### config.mk
export PLATFORM = asap7
export DESIGN_NAME = mac_alu
export DESIGN_NICKNAME = d
export VERILOG_FILES = /design/src/rtl/mac_alu.sv
export SDC_FILE = /design/constraint.sdc
export NUM_CORES = 1
export LEC_CHECK = 0
export ABC_AREA = 1
export BUFFER_PORTS_ARGS = -buffer_cell BUFx2_ASAP7_75t_R
export CAP_MARGIN = 10
export CORE_UTILIZATION = 60
export CORNER = TC
export CTS_BUF_LIST = BUFx16f_ASAP7_75t_R
export CTS_CLUSTER_SIZE = 8
export DETAILED_ROUTE_END_ITERATION = 10
export PLACE_DENSITY = 0.79
export SLEW_MARGIN = 5
export SYNTH_ARGS = -nofsm -noshare
export SYNTH_HDL_FRONTEND = slang
export SYNTH_SLANG_ARGS = --single-unit
### constraint.sdc
# times in ps, capacitances in fF
create_clock -name clk -period 619 [get_ports clk]
set_input_delay 123.8 -clock clk [delete_from_list [all_inputs] [get_ports clk]]
set_output_delay 123.8 -clock clk [all_outputs]
set_load 2 [all_outputs]
### src/rtl/mac_alu.sv
// Multi-function ALU: single-cycle add and popcount-dot, plus shift-add multiply and
// multiply-accumulate with a sticky accumulator overflow flag.
module mac_alu #(
    parameter int WIDTH = 4,
    parameter int ACC_W = 3*WIDTH
) (
    input  logic             clk,
    input  logic             rst_n,
    input  logic             in_valid,
    output logic             in_ready,
    input  logic [1:0]       op,
    input  logic [WIDTH-1:0] a,
    input  logic [WIDTH-1:0] b,
    input  logic             acc_clr,
    output logic             out_valid,
    input  logic             out_ready,
    output logic [ACC_W-1:0] result,
    output logic             acc_ovf
);
    localparam int CW = $clog2(WIDTH) + 1;
    localparam int PW = 2*WIDTH;

    typedef enum logic [1:0] {IDLE, MUL, DONE} state_t;

    state_t           state;
    logic [CW-1:0]    cnt;
    logic             is_mac;
    logic [PW-1:0]    mcand;
    logic [WIDTH-1:0] mplier;
    logic [PW-1:0]    prod;
    logic [ACC_W-1:0] acc;

    logic [PW-1:0]    prod_nxt;
    logic [ACC_W:0]   mac_sum;
    logic [WIDTH:0]   add_sum;
    logic [CW-1:0]    pop;

    always_comb begin
        prod_nxt = prod + (mplier[0] ? mcand : '0);
        mac_sum  = {1'b0, acc} + (ACC_W+1)'(prod_nxt);
        add_sum  = {1'b0, a} + {1'b0, b};
        pop      = '0;
        for (int i = 0; i < WIDTH; i++)
            pop = pop + CW'(a[i] & b[i]);
    end

    // acc is written only on the final multiply step, so an abort by reset never
    // leaves a partial accumulation behind.
    always_ff @(posedge clk or negedge rst_n) begin
        if (!rst_n) begin
            state     <= IDLE;
            in_ready  <= 1'b1;
            out_valid <= 1'b0;
            result    <= '0;
            acc       <= '0;
            acc_ovf   <= 1'b0;
            cnt       <= '0;
            is_mac    <= 1'b0;
            mcand     <= '0;
            mplier    <= '0;
            prod      <= '0;
        end else begin
            case (state)
                IDLE: if (in_valid) begin
                    if (acc_clr) begin
                        acc     <= '0;
                        acc_ovf <= 1'b0;
                    end
                    in_ready <= 1'b0;
                    case (op)
                        2'b00: begin
                            result    <= ACC_W'(add_sum);
                            out_valid <= 1'b1;
                            state     <= DONE;
                        end
                        2'b10: begin
                            result    <= ACC_W'(pop);
                            out_valid <= 1'b1;
                            state     <= DONE;
                        end
                        default: begin
                            mcand  <= PW'(a);
                            mplier <= b;
                            prod   <= '0;
                            cnt    <= '0;
                            is_mac <= op[1];
                            state  <= MUL;
                        end
                    endcase
                end
                MUL: begin
                    prod   <= prod_nxt;
                    mcand  <= mcand << 1;
                    mplier <= mplier >> 1;
                    cnt    <= cnt + 1'b1;
                    if (cnt == CW'(WIDTH-1)) begin
                        out_valid <= 1'b1;
                        state     <= DONE;
                        if (is_mac) begin
                            acc     <= mac_sum[ACC_W-1:0];
                            result  <= mac_sum[ACC_W-1:0];
                            acc_ovf <= acc_ovf | mac_sum[ACC_W];
                        end else begin
                            result <= ACC_W'(prod_nxt);
                        end
                    end
                end
                DONE: if (out_ready) begin
                    out_valid <= 1'b0;
                    in_ready  <= 1'b1;
                    state     <= IDLE;
                end
                default: state <= IDLE;
            endcase
        end
    end
endmodule

# Yosys cells after proc, flatten, opt, wreduce, memory -nomap -nowiden
# Cells that the tools add are included.
# Widths: inputs -> output; s select.
[totals]
reg_bits = 53
latch_bits = 0
mem_bits_rw = 0
mem_bits_ro = 0
in_bits = 15
out_inout_bits = 15
wordCells = 90
mem_count = 0
[op_classes]
addsub = 7
mul = 0
n_div = 0
n_lt_le_gt_ge = 0
n_eq_ne = 12
shifts = 0
mux = 41
bitwise = 6
reduce_logical = 13
[ops]
columns = ["cell", "n"]
rows = [
  ["$mux 12", 7],
  ["$pmux 12 s2", 3],
  ["$mux 8", 5],
  ["$pmux 8 s2", 2],
  ["$ne 2x2->1 const B", 7],
  ["$add 12x8->13", 1],
  ["$reduce_and 3->1", 4],
  ["$mux 1", 10],
  ["$reduce_and 5->1", 2],
  ["$add 8x8->8", 1],
  ["$mux 2", 4],
  ["$mux 4", 2],
  ["$pmux 4 s2", 1],
  ["$mux 3", 2],
  ["$pmux 2 s3", 1],
  ["$pmux 3 s2", 1],
  ["$add 4x4->5", 1],
  ["$and 1x1->1", 4],
  ["$eq 2x2->1 const B", 2],
  ["$logic_not 2->1", 2],
  ["$pmux 1 s2", 2],
  ["$reduce_and 4->1", 1],
  ["$reduce_bool 2->1", 2],
  ["$add 2x1->3", 1],
  ["11 further kinds", 11],
]

# Logic depth before layout (Yosys ltp)
# Gate-level depths: netlist of the first run.
[depth]
depth_word = 7
mapped_depth = 18
mapped_depth_nobuf = 16

# Least setup slack after synthesis of the first run
# No wires, ideal clock.
[synth_timing]
path_type = "flip-flop to flip-flop"
from = "reg mplier[0]"
to = "reg result[8]"
setup_ps = 26.8
arrival_time_ps = 478.3
required_ps = 592.2
path_slack_ps = 113.9
stages_incl_launch_ff = 17
n_path_buf = 2
synth_period_minus_slack_ps = 505.1
path_cell_list = "DFFASRHQNx1 BUFx6f BUFx12f NOR2x2 AND2x4 FAx1 FAx1 INVx1 MAJx2 AOI21x1 NAND2x1 OAI21x1 NAND2x1 NAND2x1 XOR2x1 NAND2x1 OAI21x1"
[synth_via]
elab_chain_cells = 6
[synth_rtl]
columns = ["item", "line", "rtl"]
rows = [
  ["start: declaration", "29", "logic [WIDTH-1:0] mplier;"],
  ["start signal: assignment", "94", "mplier <= mplier >> 1;"],
  ["$mux 8", "39", "prod_nxt = prod + (mplier[0] ? mcand : '0);"],
  ["$add 8x8->8", "39", ""],
  ["$add 12x8->13", "40", "mac_sum = {1'b0, acc} + (ACC_W+1)'(prod_nxt);"],
  ["$mux 12", "99", "if (is_mac) begin"],
  ["$mux 12", "96", "if (cnt == CW'(WIDTH-1)) begin"],
  ["$pmux 12 s2", "63", "case (state)"],
  ["end signal: assignment", "72", "result <= ACC_W'(add_sum);"],
  ["end signal: assignment", "101", "result <= mac_sum[ACC_W-1:0];"],
  ["end signal: assignment", "104", "result <= ACC_W'(prod_nxt);"],
  ["end: declaration", "17", "output logic [ACC_W-1:0] result,"],
]
# Every way passes these cells. The select of a mux whose other input is x is not followed.
# A chain may end at the register's enable or synchronous reset.

# Final worst setup path of the first run
[layout_timing]
from = "reg mcand[0]"
to = "reg result[8]"
[layout_via]
elab_chain_cells = 6
[layout_rtl]
columns = ["item", "line", "rtl"]
rows = [
  ["start: declaration", "28", "logic [PW-1:0] mcand;"],
  ["start signal: assignment", "82", "mcand <= PW'(a);"],
  ["start signal: assignment", "93", "mcand <= mcand << 1;"],
  ["$mux 8", "39", ""],
  ["$add 8x8->8", "39", ""],
  ["$add 12x8->13", "40", ""],
  ["$mux 12", "99", ""],
  ["$mux 12", "96", ""],
  ["$pmux 12 s2", "63", ""],
]
# Every way passes these cells. The select of a mux whose other input is x is not followed.

==> results of run 1 <==
-- sequential cells by signal (all words and copies together) (netlist names) --
register and count:
cnt 3, out_valid 1, result 12, mplier 4, state 2, in_ready 1
is_mac 1, mcand 8, acc_ovf 1, prod 8, acc 12
-- synth_stat cells, types with 2 or more instances --
library cell,count,area share
MAJx2,2,0.0045
INVx1,84,0.063
NAND2x1,43,0.064
OAI21x1,31,0.062
AO22x1,6,0.013
OR3x1,5,0.0075
NAND2x2,7,0.017
AND2x2,11,0.016
AO21x1,38,0.057
OA211x2,7,0.014
OA21x2,10,0.017
BUFx2,12,0.015
AO32x1,10,0.020
XOR2x1,2,0.0060
AOI22x1,3,0.0075
AND3x1,6,0.0090
OAI22x1,5,0.012
NOR3x2,2,0.010
NOR2x1,40,0.060
XOR2x2,13,0.036
INVx2,5,0.0050
AOI21x1,29,0.058
NOR3x1,5,0.014
DFFASRHQNx1,53,0.34
FAx1,7,0.024
NOR2x2,7,0.017
-- area by class of cell --
cell class	count	area [um2]
repair buffers	32	2.38
multi-input cells	296	33.0
well taps	72	2.10
clock buffers	5	1.60
flip-flops and latches	53	20.1
fillers	500	29.5
inverters	90	4.04
tie cells	53	2.32
clock inverters	3	0.510
-- per-layer routing --
layer	global-route usage	share of wire
M4	0.0215	0.084
M5	0.0142	0.019
M7	0	0
M6	0	0
M2	0.219	0.37
M3	0.217	0.53
-- how the worst max path moves through the flow --
stage | start | end | slack, ps | depth (start not counted)
final | mcand[0] | result[8] | 102 | 14
after CTS | mcand[0] | result[8] | 104 | 14
after global routing | mcand[0] | result[8] | 73 | 14
after floorplan | mplier[0] | result[8] | 114 | 16
after global placement | mcand[0] | acc[8] | 114 | 14
after detailed placement | mcand[0] | acc[8] | 109 | 14
-- power by group through the flow --
stage	sequential (mW)	combinational, mW	clock, mW
floorplan	0.185	0.370	0
global placement	0.199	0.394	0
detailed placement	0.200	0.397	0
CTS	0.198	0.399	0.102
global route	0.202	0.418	0.105
finish	0.198	0.400	0.102
-- cells by family (layout without fill, tap and decap cells) --
logic type | count (synthesis) | after routing
flops | 53 | 53
other cells | 1 | 53
compound gates | 140 | 140
simple gates | 130 | 130
buf+inv | 104 | 130
xor+xnor | 17 | 17
fa+ha+maj | 9 | 9
-- cells in the final DEF (no fill, tap or decap), drive strengths merged, types with 5 or more instances in the layout --
cell	instances
FA	7
NOR3	7
OA211	7
AND2	12
DFFASRHQN	53
OR3	5
BUF	37
AO32	10
OA21	10
AOI21	29
AO21	38
NOR2	47
XOR2	15
AND3	6
AO22	6
INV	92
TIEHI	53
OAI21	31
NAND2	50
OAI22	5
-- critical path: cells and delay by family, from the launching register on --
family	cells	cell delay [ps]
buffers and inverters	1	33
xor gates and xnor gates	1	25
and+or+nand+nor	6	109
adders and majority gates	3	194
AOI/OAI and AO/OA	3	52
DFF	1	76
==> results.sh, run 1 <==
export IMPL_finish_utilization=0.692
export IMPL_number_of_hold_repair_buffers_added_at_the_cts_stage=0
export IMPL_worst_skew_pair_late_latency_ps=42
export IMPL_grtUsageTotal=0.0976
export IMPL_route_detailed_vias_per_inst=6.75
export IMPL_hold_start="prod[1]"
export IMPL_whs_endpoint="prod[1]"
export IMPL_largest_net_degree_at_the_start_of_global_routing=36
export IMPL_maxSlewViolCount=0
export IMPL_totalNegativeSetupSlack_ps=0
export IMPL_cts_buffer_depth=2
export IMPL_power_share_sequential=0.283
export IMPL_first_drt_iteration_drcs=108
export IMPL_clock_sink_count=53
export IMPL_end_kind="flip-flop"
export IMPL_final_setup_worst_slack_ps=102
export IMPL_sequential_to_total_area_share_from_yosys_stat=0.344
export IMPL_relative_contribution_of_combinational_cells_to_total_power=0.571
export IMPL_cts_tree="done"
export IMPL_worst_r2r_cell_count=14
export IMPL_worst_slew_pin_transition_ps=153
export IMPL_synth_async_sr_flop_share=1.00
export IMPL_synth_compound_area_share=0.264
export IMPL_placedInstanceArea_um2=63.9
export IMPL_wl_m4_um=90
export IMPL_vdd_ir_drop_worst_v=0.00286
export IMPL_cp_common_cell="NAND2x1"
export IMPL_grt_remaining_overflow=0
export IMPL_cell_internal_pwr_mw=0.363
export IMPL_hpwlAfterDp_um=839
export IMPL_tightest_slew_margin_relative_to_the_limit=0.521
export IMPL_core_area_um2=95.5
export IMPL_worst_hold_path_num_cells=1
export IMPL_fin_area_um2=66.1
export IMPL_hold_class="reg -> reg"
export IMPL_port_buffers=29
export IMPL_worstPathArrival_ps=535
export IMPL_pre_cts_slack_ps=109
export IMPL_grt_pass1_wl_um=1790
export IMPL_antenna_diode_count=0
export IMPL_timing_clock_skew_ps=3.80
export IMPL_power_leakage_nw=46.1
export IMPL_synth_cells=454
export IMPL_post_synth_and_or_nand_nor_area_fraction=0.224
export IMPL_cp_max_fo=3
export IMPL_cts_post_setup_buffers_inserted=0
export IMPL_switching_share=0.482
export IMPL_routabilityCongestion=0.572
export IMPL_fin_crit_sh=0.836
export IMPL_rows=36
export IMPL_critical_path_required_ps=636
export IMPL_clkSlewWorstSetupHoldPaths_ps=14
export IMPL_post_drt_wl_per_cell_um=1.77
export IMPL_synth_distinct_cells=37
export IMPL_outcome="finished clean"
export IMPL_finalCriticalPeriod_ps=517
export IMPL_power_mw=0.700
export IMPL_drtAntennaViolNets=0
export IMPL_reg2reg_slack_ps=102
export IMPL_pwr_share_clk=0.146
export IMPL_setup_viol=0
export IMPL_hold_violations=0
export IMPL_cts_made_buffers=5
export IMPL_synth_area_um2=58.5
export IMPL_netSwitchingPower_mw=0.337
export IMPL_ys_warn_count=1
export IMPL_dr_total_vias=4074
export IMPL_layout_nets=553
export IMPL_master_of_the_slowest_instance_on_the_critical_path="FAx1"
export IMPL_wl_m2_um=393
export IMPL_syn_area_per_cell_um2=0.129
export IMPL_synth_ff_latch_count=53
export IMPL_cp_cell_sequence="NOR2x2, AND2x4, FAx1, FAx1, INVx1, MAJx2, AOI21x1, NAND2x1, OAI21x1, NAND2x1, NAND2x1, XOR2x1, NAND2x1, OAI21x1"
export IMPL_drt_first_pass_iters=3
export IMPL_die_area_um2=141
export IMPL_power_density_cell_area_nw_per_um2=10600
export IMPL_drcViolationCount=0
export IMPL_cts_htree_levels=2
export IMPL_post_cts_resized=0
export IMPL_timing_setup_critical_path_class="reg -> reg"
export IMPL_chipWidth_um=11.9
export IMPL_most_used_flip_flop_cell_after_synthesis="DFFASRHQNx1"
export IMPL_synthAdderAreaFrac=0.0289
export IMPL_setup_worst_path_start_class="flip-flop"
export IMPL_drive_above_1_share=0.203
export IMPL_max_clock_freq_ghz=1.93
export IMPL_rr_startpoint="mcand[0]"
export IMPL_max_cap_violations=0
export IMPL_wl_m3_um=565
export IMPL_fin_hold_ws_ps=56.0
export IMPL_starting_utilization_of_the_core_area=0.612
export IMPL_flow_area_growth_from_synthesis_pct=13.0
export IMPL_num_io_pins=30
export IMPL_first_global_vias=3870
export IMPL_dpl_cell_count=596
export IMPL_grt_setup_unrepaired="false"
export IMPL_finish_cell_count_without_fillers=604
export IMPL_postRouteWirelength_um=1070
export IMPL_y_dimension_of_the_die_um=11.9
export IMPL_regToRegEndpoint="result[8]"
export IMPL_combinational_family_with_the_most_area_after_synthesis="compound AO/OA/AOI/OAI gates"
export IMPL_clock_root_buffer="BUFx16f"
export IMPL_critical_path_max_stage_delay_ps=97
export IMPL_synth_xor_area_frac=0.0474
Power figures use the tool's default switching activity.
==> run 2: changes to the inputs <==
CORE_UTILIZATION = 55   (was 60)
PLACE_DENSITY = 0.76   (was 0.79)
clock period = 420 ps   (was 619 ps; I/O delays follow)
==> run 2 against run 1 <==
Against the previous run:
- via count grew 6.5%
- non-clock buffer count grew 62
- the flow now finishes with violations (setup timing)
- largest power group unchanged
- design area grew 8.1%
- total power grew 64%
- hold slack gained 0.40 ps
- clock skew shrank 0.72 ps
==> results.sh, run 2 (same netlist as run 1, synthesis figures left out) <==
export IMPL_timing_clock_skew_ps=3.08
export IMPL_timing_setup_critical_path_class="reg -> reg"
export IMPL_area_sequential_um2=20.1
export IMPL_critical_path_required_ps=440
export IMPL_outcome="finished, violations left"
export IMPL_critPathTopFamily="adder cells"
export IMPL_rows=37
export IMPL_vdd_ir_drop_worst_v=0.00638
export IMPL_worstPathArrival_ps=459
export IMPL_clkSlewWorstSetupHoldPaths_ps=13
export IMPL_num_io_pins=30
export IMPL_die_area_um2=152
export IMPL_antenna_diode_count=0
export IMPL_crit_buf_inv=3
export IMPL_master_of_the_slowest_instance_on_the_critical_path="DFFASRHQNx1"
export IMPL_totalNegativeSetupSlack_ps=-120
export IMPL_mostFrequentLayoutCells="INVx1 (84), BUFx3 (62), DFFASRHQNx1 (53), TIEHIx1 (53), NAND2x1 (43)"
export IMPL_max_clock_freq_ghz=2.28
export IMPL_wl_m3_um=595
export IMPL_fin_hold_ws_ps=56.4
export IMPL_hold_class="reg -> reg"
export IMPL_final_setup_worst_slack_ps=-19.0
export IMPL_power_density_cell_area_nw_per_um2=16100
export IMPL_max_cap_violations=0
export IMPL_placedInstanceArea_um2=68.9
export IMPL_port_buffers=29
export IMPL_finalCriticalPeriod_ps=439
export IMPL_post_drt_wl_per_cell_um=1.72
export IMPL_cp_common_cell="NAND2x1"
export IMPL_flow_area_growth_from_synthesis_pct=22.2
export IMPL_violations="setup timing"
export IMPL_end_kind="flip-flop"
export IMPL_tightest_slew_margin_relative_to_the_limit=0.493
export IMPL_layout_commonest_cell="INVx1"
export IMPL_pre_cts_slack_ps=-34.2
export IMPL_fin_crit_sh=1.05
export IMPL_chipWidth_um=12.3
export IMPL_drive_above_1_share=0.286
export IMPL_grt_pass1_wl_um=1940
export IMPL_y_dimension_of_the_die_um=12.3
export IMPL_worst_skew_pair_late_latency_ps=42
export IMPL_route_detailed_vias_per_inst=6.49
export IMPL_cts_htree_levels=2
export IMPL_setup_worst_path_start_class="flip-flop"
export IMPL_starting_utilization_of_the_core_area=0.571
export IMPL_maxSlewViolCount=0
export IMPL_grt_setup_unrepaired="true"
export IMPL_fin_area_um2=71.4
export IMPL_wl_m2_um=431
export IMPL_critical_path_max_stage_delay_ps=60
export IMPL_first_drt_iteration_drcs=120
export IMPL_number_of_hold_repair_buffers_added_at_the_cts_stage=0
export IMPL_postRouteWirelength_um=1150
export IMPL_clock_sink_count=53
export IMPL_num_fill_cells=547
export IMPL_cp_max_fo=3
export IMPL_worst_slew_pin_transition_ps=162
export IMPL_largest_net_degree_at_the_start_of_global_routing=34
export IMPL_hpwlAfterDp_um=917
export IMPL_grtUsageTotal=0.0981
export IMPL_power_mw=1.15
export IMPL_drtAntennaViolNets=0
export IMPL_cts_buffer_depth=2
export IMPL_layout_nets=615
export IMPL_power_leakage_nw=56.5
export IMPL_drt_first_pass_iters=3
export IMPL_first_global_vias=4101
export IMPL_cts_tree="done"
export IMPL_largestRegisters="acc x12, result x12"
export IMPL_cp_cell_sequence="BUFx3, NOR2x2, AND2x4, FAx1, BUFx3, FAx1, INVx1, MAJx2, AOI21x1, NAND2x1, OAI21x1, NAND2x1, NAND2x1, XOR2x1, NAND2x1, OAI21x1"
export IMPL_hold_violations=0
export IMPL_area_of_combinational_cells_with_multiple_inputs_um2=33.0
export IMPL_setup_viol=11
export IMPL_drcViolationCount=0
export IMPL_wl_m4_um=99
export IMPL_cts_made_buffers=5
export IMPL_core_area_um2=102
export IMPL_clock_root_buffer="BUFx16f"
export IMPL_dr_total_vias=4337
export IMPL_routabilityCongestion=0.577
export IMPL_grt_remaining_overflow=0
## run 2: final cells by class
cell class	count	share of cell area
Clock inverter	3	0.00367
Sequential cell	53	0.281
Timing Repair Buffer	94	0.111
Clock buffer	5	0.0224
Tie cell	53	0.0324
Inverter	90	0.0565
Tap cell	74	0.0302
Multi-Input combinational cell	296	0.462
## run 2: metal layers
layer,GRT usage,vias to the layer above,share of wire
M7,0,-,0
M6,0,0,0
M5,0.0176,0,0.017
M4,0.0213,19,0.086
M3,0.210,246,0.52
M2,0.227,2405,0.38
M1,-,1667,-
## run 2: per-stage QoR
step	utilization	std cells
floorplan	-	506
global placement	0.672	652
detailed placement	0.672	652
CTS	0.693	663
global route	0.697	668
finish	0.697	668
## run 2: where the power goes
| group | internal (mW) | total, mW | switching, mW | leakage (nW) |
|---|---|---|---|---|
| registers | 0.220 | 0.282 | 0.0626 | 8.34 |
| logic | 0.322 | 0.721 | 0.398 | 45.3 |
| clock network | 0.0861 | 0.147 | 0.0607 | 2.86 |
## run 2: repair_timing
| item | CTS | global route |
|---|---|---|
| setup endpoints to repair | 14 | 16 |
| resized for setup | 0 | 2 |
| cloned | 0 | 0 |
| pin swaps | 7 | 13 |
| setup buffers | 3 | 6 |
## run 2: path summary, 6_finish.rpt
check	endpoint	cells after the start	start	slack [ps]
max in group asynchronous	prod[7]	2	rst_n	257
min	prod[1]	1	prod[1]	56
max	result[8]	16	mplier[0]	-19
min reg2reg	prod[1]	1	prod[1]	56
min in group asynchronous	mplier[3]	1	rst_n	64
max reg2reg	result[8]	16	mplier[0]	-19
==> run 3: changes to the inputs <==
ABC_AREA = unset   (was 1)
CORE_UTILIZATION = 60   (was 55)
PLACE_DENSITY = 0.79   (was 0.76)
SETUP_SLACK_MARGIN = 5.0   (was unset)
clock period = 505 ps   (was 420 ps; I/O delays follow)
==> run 3 against run 2 <==
Against the previous run:
- the flow still finishes with violations (setup timing)
- die area fell by 10%
- final cell count shrank 16%
- wire length is 9.5% lower
- critical path depth decreased by 1
- via count down 9.3%
- sequential cell count unchanged
- worst setup slack gained 13 ps
- utilization rose by 1.7 points
- critical endpoint is now acc[10]
- largest power group unchanged
- highest routed layer unchanged
==> results.sh, run 3 <==
export IMPL_outcome="finished, violations left"
export IMPL_violations="setup timing"
export IMPL_cts_htree_levels=2
export IMPL_cts_tree="done"
export IMPL_clock_root_buffer="BUFx16f"
export IMPL_cts_buffer_depth=2
export IMPL_hpwlAfterDp_um=776
export IMPL_pre_cts_slack_ps=-7.88
export IMPL_setup_worst_path_start_class="flip-flop"
export IMPL_largest_net_degree_at_the_start_of_global_routing=54
export IMPL_globalRoutem4Util=0.0213
export IMPL_area_sequential_um2=20.1
export IMPL_post_drt_wl_per_cell_um=1.85
export IMPL_finalCriticalPeriod_ps=511
export IMPL_die_area_um2=136
export IMPL_synth_top_cells_by_area="DFFASRHQNx1 (36%), XNOR2x2 (6.3%), AO21x1 (4.2%), OAI22x1 (4.2%), NAND2x1 (4.0%)"
export IMPL_grt_use_m3=0.210
export IMPL_power_leakage_nw=47.0
export IMPL_dr_total_vias=3932
export IMPL_route_detailed_vias_per_inst=7.00
export IMPL_timing_clock_skew_ps=2.99
export IMPL_num_fill_cells=487
export IMPL_core_area_um2=90.8
export IMPL_layout_nets=513
export IMPL_setup_viol=4
export IMPL_number_of_hold_repair_buffers_added_at_the_cts_stage=0
export IMPL_ys_warn_count=1
export IMPL_antenna_diode_count=0
export IMPL_grt_remaining_overflow=0
export IMPL_grt_setup_unrepaired="true"
export IMPL_synth_cells=401
export IMPL_totalNegativeSetupSlack_ps=-19.4
export IMPL_postRouteWirelength_um=1040
export IMPL_grt_pass1_wl_um=1720
export IMPL_drcViolationCount=0
export IMPL_syn_area_per_cell_um2=0.140
export IMPL_clock_sink_count=53
export IMPL_vdd_ir_drop_worst_v=0.00558
export IMPL_drive_above_1_share=0.352
export IMPL_globalRoutem2Util=0.218
export IMPL_grtUsageTotal=0.0962
export IMPL_fin_hold_ws_ps=57.6
export IMPL_fin_crit_sh=1.01
export IMPL_power_density_cell_area_nw_per_um2=15100
export IMPL_port_buffers=29
export IMPL_starting_utilization_of_the_core_area=0.619
export IMPL_max_clock_freq_ghz=1.96
export IMPL_drt_first_pass_iters=2
export IMPL_yosysMostFrequentCell="DFFASRHQNx1"
export IMPL_maxSlewViolCount=0
export IMPL_worst_slew_pin_transition_ps=177
export IMPL_rows=35
export IMPL_synthDominantCellAreaShare=0.358
export IMPL_max_cap_violations=0
export IMPL_synth_largest_area_cell="DFFASRHQNx1"
export IMPL_hold_violations=0
export IMPL_chipWidth_um=11.7
export IMPL_hold_class="reg -> reg"
export IMPL_tightest_slew_margin_relative_to_the_limit=0.447
export IMPL_mostFrequentLayoutCells="DFFASRHQNx1 (53), TIEHIx1 (53), INVx1 (45)"
export IMPL_synth_async_sr_flop_share=1.00
export IMPL_first_global_vias=3615
export IMPL_worst_skew_pair_late_latency_ps=41
export IMPL_synth_ff_latch_count=53
export IMPL_clkSlewWorstSetupHoldPaths_ps=14
export IMPL_routabilityCongestion=0.567
export IMPL_flow_area_growth_from_synthesis_pct=15.5
export IMPL_num_io_pins=30
export IMPL_drtAntennaViolNets=0
export IMPL_largestRegisters="acc x12, result x12"
export IMPL_final_setup_worst_slack_ps=-6.03
export IMPL_worstPathArrival_ps=533
export IMPL_synth_distinct_cells=43
export IMPL_area_of_combinational_cells_with_multiple_inputs_um2=32.1
export IMPL_sequential_to_total_area_share_from_yosys_stat=0.358
export IMPL_end_kind="flip-flop"
export IMPL_ys_top_cells_by_count="DFFASRHQNx1 (53), INVx1 (45), AO21x1 (27)"
export IMPL_timing_setup_critical_path_class="reg -> reg"
export IMPL_most_used_flip_flop_cell_after_synthesis="DFFASRHQNx1"
export IMPL_cp_max_fo=4
export IMPL_critical_path_required_ps=527
export IMPL_synth_area_um2=56.2
export IMPL_grt_busiest_layer="M2"
export IMPL_first_drt_iteration_drcs=65
export IMPL_cts_made_buffers=5
export IMPL_y_dimension_of_the_die_um=11.7
==> run 3: cell types whose count changed after synthesis, moves of 11 or more <==
| cell | previous run | this run |
|---|---|---|
| INVx1 | 84 | 45 |
| NOR2x1 | 40 | 10 |
| OAI21x1 | 31 | 9 |
| XNOR2x2 | 1 | 22 |
| NAND2x1 | 43 | 26 |
| OR2x2 | 1 | 16 |
| AOI21x1 | 29 | 15 |
| OR3x1 | 5 | 19 |
| AO21x1 | 38 | 27 |
| OAI22x1 | 5 | 16 |
==> run 3: cells by family (layout without fill, tap and decap cells) <==
| group | Yosys count | after routing | synth area share |
|---|---|---|---|
| buffers and inverters | 69 | 108 | 0.0732 |
| flip-flops | 53 | 53 | 0.358 |
| other | 1 | 53 | 0.000778 |
| AO/OA/AOI/OAI | 126 | 126 | 0.272 |
| adder cells (fa/ha/maj) | 9 | 9 | 0.0301 |
| XOR/XNOR | 29 | 29 | 0.0833 |
| AND/OR/NAND/NOR | 114 | 114 | 0.183 |
==> run 3: what timing repair did <==
item | 4_1_cts | 5_1_grt
setup buffers | 2 | 0
pin swaps | 5 | 8
setup endpoints to repair | 5 | 8
gates cloned | 0 | 0
gates resized for setup | 0 | 4
==> run 3: area by class of cell <==
| class | count | area share |
|---|---|---|
| Clock buffer | 5 | 0.0247 |
| Multi-Input combinational cell | 278 | 0.495 |
| Timing Repair Buffer | 55 | 0.0694 |
| Inverter | 45 | 0.0306 |
| Clock inverter | 3 | 0.00337 |
| Tie cell | 53 | 0.0357 |
| Sequential cell | 53 | 0.310 |
| Tap cell | 70 | 0.0315 |
==> run 3: path summary, 6_finish.rpt <==
check / startpoint / to / slack (ps) / cells after the start
min in group asynchronous: rst_n / out_valid / 95 / 2
max in group asynchronous: rst_n / in_ready / 341 / 2
hold / removal: result[3] / result[3] / 58 / 1
hold reg to reg: result[3] / result[3] / 58 / 1
setup / recovery: mcand[0] / acc[10] / -6 / 15
setup reg to reg: mcand[0] / acc[10] / -6 / 15
==> run 3: report_power, final <==
group          switching (mW)  internal (mW)  total [mW]
sequential             0.0616          0.179       0.241
combinational           0.305          0.315       0.620
clock                  0.0485         0.0710       0.120
total                   0.415          0.565       0.980
==> run 3: worst max-delay path: stages, from the launching register on <==
cell and delay [ps]:
DFFASRHQNx1 61, OR3x1 39, INVx2 13, FAx1 28, BUFx3 29, OR4x1 38, OA21x2 22, AO22x1 27
OA211x2 37, XNOR2x2 33, AND3x1 19, AO21x1 26, OR4x2 54, BUFx6f 23, XNOR2x1 13, AO32x1 27
==> run 3: metrics by stage <==
step,instances,area (um2),power [mW],util
2_1_floorplan,453,58.8,0.767,-
3_3_place_gp,553,62.8,0.843,0.691
3_5_place_dp,553,62.8,0.849,0.691
4_1_cts,563,64.8,0.978,0.713
5_1_grt,562,64.9,1.02,0.714
6_report,562,64.9,0.980,0.714
==> run 3: metal layers <==
metal,share of wire,wire (um),vias to the layer above
M4,0.083,86,22
M5,0.014,14,0
M3,0.54,561,203
M7,0,0,-
M6,0,0,0
M2,0.36,375,2216
M1,-,-,1491
